File: src/rtl/sram_port_pkg.sv
// Shared types and helpers for the SRAM port master and its response FIFO.
// rsp_t is the default 32-bit response record; other widths build their own.
package sram_port_pkg;

   localparam int RSP_DATA_W    = 32;
   localparam int DEF_RSP_DEPTH = 3;
   localparam int RSP_PTR_W     = $clog2(DEF_RSP_DEPTH);

   typedef struct packed {
      logic [RSP_DATA_W-1:0] rdata;
      logic                  err;
      logic                  we;
   } rsp_t;

   // True when addr falls in the window [base, base + (4 << aw)).
   function automatic logic in_window(input logic [31:0] addr,
                                      input logic [31:0] base,
                                      input int          aw);
      return (addr >> (aw + 2)) == (base >> (aw + 2));
   endfunction

endpackage

File: src/rtl/sram_rsp_fifo.sv
// First-word-fall-through response FIFO.
// The caller never pushes when full and never pops when empty.
module sram_rsp_fifo
   import sram_port_pkg::*;
#(
   parameter int  DEPTH = DEF_RSP_DEPTH,
   parameter type T     = rsp_t,
   localparam int PW    = (DEPTH > 1) ? $clog2(DEPTH) : 1,
   localparam int CW    = $clog2(DEPTH + 1)
) (
   input  logic          clk,
   input  logic          rst_n,
   input  logic          push,
   input  T              wdata,
   input  logic          pop,
   output T              rdata,
   output logic [CW-1:0] count
);

   T mem [DEPTH];
   logic [PW-1:0] wr_ptr, rd_ptr;

   function automatic logic [PW-1:0] nxt(input logic [PW-1:0] p);
      return (p == PW'(DEPTH - 1)) ? '0 : p + 1'b1;
   endfunction

   // Storage needs no reset: the head is only consumed while count != 0.
   always_ff @(posedge clk) begin
      if (push) mem[wr_ptr] <= wdata;
   end

   always_ff @(posedge clk or negedge rst_n) begin
      if (!rst_n) begin
         wr_ptr <= '0;
         rd_ptr <= '0;
         count  <= '0;
      end else begin
         if (push) wr_ptr <= nxt(wr_ptr);
         if (pop)  rd_ptr <= nxt(rd_ptr);
         count <= count + CW'(push) - CW'(pop);
      end
   end

   assign rdata = mem[rd_ptr];

endmodule

File: src/rtl/sram_port_master.sv
// Drives one OpenRAM-style RW port from a valid/ready byte-addressed request
// stream and returns in-order responses, two cycles after accept at the earliest.
module sram_port_master
   import sram_port_pkg::*;
#(
   parameter int          ADDR_WIDTH = 12,
   parameter int          DATA_WIDTH = 32,
   parameter int          NUM_WMASKS = 4,
   parameter logic [31:0] BASE_ADDR  = 32'h0000_0000,
   parameter int          RSP_DEPTH  = 3
) (
   input  logic                  i_clk,
   input  logic                  i_reset_n,
   input  logic                  i_req_valid,
   output logic                  o_req_ready,
   input  logic                  i_req_we,
   input  logic [31:0]           i_req_addr,
   input  logic [NUM_WMASKS-1:0] i_req_be,
   input  logic [DATA_WIDTH-1:0] i_req_wdata,
   output logic                  o_rsp_valid,
   input  logic                  i_rsp_ready,
   output logic [DATA_WIDTH-1:0] o_rsp_rdata,
   output logic                  o_rsp_err,
   output logic                  o_rsp_we,
   output logic                  o_sram_csb,
   output logic                  o_sram_web,
   output logic [NUM_WMASKS-1:0] o_sram_wmask,
   output logic [ADDR_WIDTH-1:0] o_sram_addr,
   output logic [DATA_WIDTH-1:0] o_sram_din,
   input  logic [DATA_WIDTH-1:0] i_sram_dout,
   output logic                  o_busy
);

   localparam int CW = $clog2(RSP_DEPTH + 1);

   typedef struct packed {
      logic [DATA_WIDTH-1:0] rdata;
      logic                  err;
      logic                  we;
   } rsp_w_t;

   logic          in_win, accept, pop;
   logic          s1_valid, s1_we, s1_err, s1_rd;
   logic [CW-1:0] fifo_count;
   logic [CW:0]   occ;
   rsp_w_t        push_rsp, head;

   assign in_win = in_window(i_req_addr, BASE_ADDR, ADDR_WIDTH);
   assign pop    = o_rsp_valid & i_rsp_ready;

   // Slots already promised: the S1 entry plus buffered responses, less the
   // one leaving this cycle. pop implies fifo_count >= 1, so no underflow.
   assign occ         = (CW+1)'(s1_valid) + (CW+1)'(fifo_count) - (CW+1)'(pop);
   assign o_req_ready = i_reset_n & (occ < (CW+1)'(RSP_DEPTH));
   assign accept      = i_req_valid & o_req_ready;

   // web/wmask are qualified by accept so they idle inactive under reset.
   assign o_sram_csb   = !(accept & in_win);
   assign o_sram_web   = !(accept & i_req_we);
   assign o_sram_wmask = (accept & i_req_we) ? i_req_be : '0;
   assign o_sram_addr  = i_req_addr[ADDR_WIDTH+1:2];
   assign o_sram_din   = i_req_wdata;

   always_ff @(posedge i_clk or negedge i_reset_n) begin
      if (!i_reset_n) begin
         s1_valid <= 1'b0;
         s1_we    <= 1'b0;
         s1_err   <= 1'b0;
         s1_rd    <= 1'b0;
      end else begin
         s1_valid <= accept;
         s1_we    <= i_req_we;
         s1_err   <= !in_win;
         s1_rd    <= accept & in_win & !i_req_we;
      end
   end

   // The macro's dout is valid during S1 only for the read it launched.
   assign push_rsp.rdata = s1_rd ? i_sram_dout : '0;
   assign push_rsp.err   = s1_err;
   assign push_rsp.we    = s1_we;

   sram_rsp_fifo #(
      .DEPTH (RSP_DEPTH),
      .T     (rsp_w_t)
   ) u_rsp_fifo (
      .clk   (i_clk),
      .rst_n (i_reset_n),
      .push  (s1_valid),
      .wdata (push_rsp),
      .pop   (pop),
      .rdata (head),
      .count (fifo_count)
   );

   assign o_rsp_valid = (fifo_count != '0);
   assign o_rsp_rdata = o_rsp_valid ? head.rdata : '0;
   assign o_rsp_err   = o_rsp_valid & head.err;
   assign o_rsp_we    = o_rsp_valid & head.we;
   assign o_busy      = s1_valid | (fifo_count != '0);

endmodule

File: config.mk
export PLATFORM = asap7
export DESIGN_NAME = sram_port_master
export DESIGN_NICKNAME = d
export VERILOG_FILES = /design/src/rtl/sram_port_pkg.sv /design/src/rtl/sram_rsp_fifo.sv /design/src/rtl/sram_port_master.sv
export SDC_FILE = /design/constraint.sdc
export NUM_CORES = 1
export LEC_CHECK = 0
export ABC_AREA = 1
export BUFFER_PORTS_ARGS = -buffer_cell BUFx4_ASAP7_75t_R
export CORE_AREA = 2.5 2.5 18.8 19
export CORNER = BC
export CTS_BUF_LIST = BUFx8_ASAP7_75t_R BUFx16f_ASAP7_75t_R
export DETAILED_ROUTE_END_ITERATION = 12
export DIE_AREA = 0 0 21.3 21.5
export PLACE_DENSITY_LB_ADDON = 0.25
export SLEW_MARGIN = 10
export SYNTH_ARGS = -nofsm -noshare
export SYNTH_HDL_FRONTEND = slang
export SYNTH_SLANG_ARGS = --single-unit
File: constraint.sdc
# times in ps, capacitances in fF
create_clock -name i_clk -period 160 [get_ports i_clk]
set_input_delay 16 -clock i_clk [delete_from_list [all_inputs] [get_ports i_clk]]
set_output_delay 16 -clock i_clk [all_outputs]
set_load 1 [all_outputs]
==> out/results.txt <==
The flow ran to the end, but the final reports show violations. The final reports fail on negative setup slack. Counting the fill cells in the layout gives 1331.

Summed over all nets, wire length on M3 after detailed routing comes to 828 um. The startpoint identified for the worst register-to-register timing path is u_rsp_fifo.rd_ptr[0]$_DFFE_PN0P_. For this run, the post-layout net count is 898.

The die covers 458 sq um. The routability-driven placement congestion ratio was 0.517; the post-route core utilization was 38.4%. Static timing analysis puts the maximum clock frequency at 4.47 GHz.

After floorplanning, the core was sized to cover 263 sq um. Setup violations remaining at the end of the flow were counted as 43. In this run the count of I/O pins placed on the die edge is 192. From synthesis to final layout, the design area changed by 28.5%. The required time reported for the critical path endpoint is 144 ps, and the final hold violation count is 0. The tools report the worst reg2reg path endpoint as u_rsp_fifo.rd_ptr[1]$_DFFE_PN0P_. Clock-pin slew was measured on the worst setup and hold paths at 15 ps. Dividing the final minimum period by the clock period gives 140%.

In this run the mean area of a mapped cell was 0.117 sq um. The tools report the final wirelength as 2010 um. Entering global routing, the biggest net connects 34 pins. The run gives 5267 as the via count of the first global-routing pass. The min-delay analysis places its worst path in the category in2reg. Highest metal layer with signal wires: M6.

Synthesis produced 670 cells. Antenna diode count: 0. The vertical die dimension works out to 21.5 um. Buffers placed on the I/O ports in this run total 101. The critical-path maximum fanout was 5; the final critical-path required period was 224 ps.

For the overall global routing resource usage, the log shows 5.20%. Setup repair after global routing could not meet its margin everywhere. The first global-routing pass estimated 3000 um of wire. The tools report the source of the worst hold timing path as i_sram_dout[31]. The number of slew-limit violations in the final report was 0; the number of detailed-route iterations in the first pass was 4. In this run the clock root is driven by a BUFx8_ASAP7_75t_R.

TritonCTS built the clock tree. Cells with a size suffix above 1 make up 37.2% of the layout. End point of the worst hold path: u_rsp_fifo.mem[0][33]$_DFFE_PP_. The maximum level of the CTS H-tree is 3. The overall die width came out at 21.3 um. For the number of clock buffers inserted by TritonCTS, the log shows 9. The biggest area contributor in the post-synthesis netlist is DFFHQNx1_ASAP7_75t_R. The logs give -63.9 ps for the final worst slack and 1430 um for the detailed placer's ending HPWL. At the pin with the least slew margin, the transition time is 42.1 ps.

The clock arrives with 2.84 ps of skew. Kind of start point of the critical path: a register. In this run, synthesis produced a sequential element count of 112. The first routing iteration left 171 violations. The run gives 12.5 mV as the maximum resistive drop on vdd. The via density per instance is 6.24, and the sequential share of the synthesized area is 42.6%. For the number of synthesis warnings, the log shows 1. The tool flagged a number of max-cap violations equal to 0. The later pin in the worst-skew pair is clocked with a latency of 44 ps. The total routed wire length on the M2 layer was 796 um. The logs give 86.8% for the worst-case headroom to the max-slew limit and 0 for the total congestion overflow after global routing.

The synthesized netlist occupies a cell area of 78.7 sq um. The initialized floorplan defines 60 standard-cell rows. The clock passes through at most 2 buffers.

For flop-to-flop paths, the worst setup slack is 0.4 ps. The cell depth of the worst min-delay path works out to 3. Yosys attributes the largest share of cell area to DFFHQNx1_ASAP7_75t_R (38%), AO21x1_ASAP7_75t_R (15%), AND3x1_ASAP7_75t_R (11%), BUFx2_ASAP7_75t_R (6.9%), INVx1_ASAP7_75t_R (6.4%). The starting utilization of the core area was 29.9%.

The run gives 5725 as the via count. The share of synthesized area in the top cell type comes to 37.8%. Summed negative setup slack over all endpoints: -2444 ps. The worst endpoint data arrival time is 208 ps, and the number of clock sinks is 112. The routed design uses 257 um of M4 wire. The detailed-route wire length per cell is 2.19 um, and the count of unresolved DRC violations after routing is 0. For the worst flop-to-flop path, the logic depth is 7.

The power per standard cell area came out at 31500 nW/um^2. The critical setup path kind was reg2out. Type of element capturing the critical path: a primary output.

For the number of unique standard cell types used by synthesis, the log shows 24. Hold is met by 2.78 ps. Number of nets with antenna violations after routing: 0. The total leakage power was 74.0 nW; the placement-stage worst setup slack was -22.8 ps.
[Yosys cell counts (all sizes together)]
library cell / number
AO22: 32
DFFASRHQN: 10
AND2: 36
NAND2: 5
AND3: 102
NAND3: 4
TIEHI: 1
OR2: 2
NOR3: 1
NOR2: 22
AOI21: 1
XNOR2: 1
OAI22: 2
BUF: 87
INV: 120
OA21: 11
DFFHQN: 102
AO21: 131
[final cells by class]
cell class | instances | area (sq um) | area share [%]
tie cells | 10 | 0.437 | 0.433
well taps | 120 | 3.50 | 3.46
flip-flops and latches | 112 | 33.5 | 33.2
inverters | 120 | 5.44 | 5.38
clock inverters | 4 | 0.292 | 0.288
clock buffers | 12 | 2.25 | 2.22
multi-input cells | 350 | 34.4 | 34.0
repair buffers | 190 | 21.3 | 21.0
[repair_timing]
action,in CTS,in global routing
pin swaps,23,25
hold endpoints to repair,100,0
cloned,3,0
resized for setup,130,19
setup buffers,8,1
endpoints found under the setup margin,45,90
hold buffers,35,0
[kinds of logic (layout without fill, tap and decap cells)]
family | after synthesis | after routing | synth area share [%]
buffers and inverters | 207 | 326 | 15.1
AOI/OAI and AO/OA | 177 | 177 | 21.8
and+or+nand+nor | 172 | 172 | 20.2
DFF | 112 | 112 | 42.6
other | 1 | 10 | 0.0556
xor gates and xnor gates | 1 | 1 | 0.204
[sequential cells by signal, summed over array words and instances (netlist names)]
register           flops
u_rsp_fifo.mem       102
u_rsp_fifo.rd_ptr      2
s1_err                 1
s1_rd                  1
s1_we                  1
u_rsp_fifo.count       2
u_rsp_fifo.wr_ptr      2
s1_valid               1
[critical path, cell delays in order (launching register included)]
cell,delay (ps)
DFFASRHQNx1_ASAP7_75t_R,54
OR2x2_ASAP7_75t_R,24
NAND3x1_ASAP7_75t_R,16
AOI21x1_ASAP7_75t_R,17
NAND3x2_ASAP7_75t_R,27
NOR2x2_ASAP7_75t_R,12
BUFx6f_ASAP7_75t_R,13
[report_power, final]
part	switching (mW)	leakage [nW]	internal (mW)
Sequential	0.0559	17.9	1.14
Combinational	0.619	53.9	0.621
Clock	0.372	2.20	0.380
[per-stage QoR]
step                      cell area (sq um)  power, mW  std cells
after detailed placement               91.3       2.20        857
final                                   101       3.19        918
after global routing                    101       3.29        918
after global placement                 91.3       2.20        857
after CTS                               101       3.20        918
after floorplan                        80.1       1.86        679
[worst max path at each step]
| stage | start | to | slack, ps | cells after the start |
|---|---|---|---|---|
| after CTS | u_rsp_fifo.count[0]$_DFF_PN0_ | o_sram_wmask[1] | -69 | 6 |
| after floorplan | u_rsp_fifo.rd_ptr[1]$_DFFE_PN0P_ | o_rsp_rdata[15] | -6 | 6 |
| final | u_rsp_fifo.count[0]$_DFF_PN0_ | o_sram_wmask[1] | -64 | 6 |
| after global routing | u_rsp_fifo.count[0]$_DFF_PN0_ | o_sram_wmask[1] | -72 | 6 |
| after detailed placement | u_rsp_fifo.count[0]$_DFF_PN0_ | o_sram_wmask[1] | -23 | 6 |
| after global placement | u_rsp_fifo.count[0]$_DFF_PN0_ | o_sram_wmask[1] | -21 | 6 |
[placed cells by master (no fill, tap or decap), types with 4 or more instances in the layout]
| cell | synthesis | layout |
|---|---|---|
| DFFHQNx1_ASAP7_75t_R | 102 | 102 |
| AND3x1_ASAP7_75t_R | 102 | 100 |
| BUFx4_ASAP7_75t_R | 0 | 59 |
| BUFx6f_ASAP7_75t_R | 0 | 68 |
| OA21x2_ASAP7_75t_R | 11 | 11 |
| NAND2x1_ASAP7_75t_R | 5 | 4 |
| INVx2_ASAP7_75t_R | 3 | 5 |
| AO22x2_ASAP7_75t_R | 0 | 24 |
| AO22x1_ASAP7_75t_R | 32 | 8 |
| BUFx2_ASAP7_75t_R | 75 | 35 |
| AND2x2_ASAP7_75t_R | 36 | 26 |
| INVx1_ASAP7_75t_R | 116 | 114 |
| AO21x1_ASAP7_75t_R | 131 | 131 |
| NOR2x2_ASAP7_75t_R | 4 | 6 |
| BUFx3_ASAP7_75t_R | 11 | 24 |
| AND2x4_ASAP7_75t_R | 0 | 10 |
| BUFx8_ASAP7_75t_R | 0 | 11 |
| NOR2x1_ASAP7_75t_R | 18 | 16 |
| TIEHIx1_ASAP7_75t_R | 1 | 10 |
| DFFASRHQNx1_ASAP7_75t_R | 10 | 10 |
[layer usage]
metal	vias to the layer above	track usage (%)
M1	2357	-
M2	2988	10.9
M3	249	9.15
M4	113	3.28
M5	18	2.35
M6	0	0.196
M7	-	0
(Power assumes the default switching activity.)
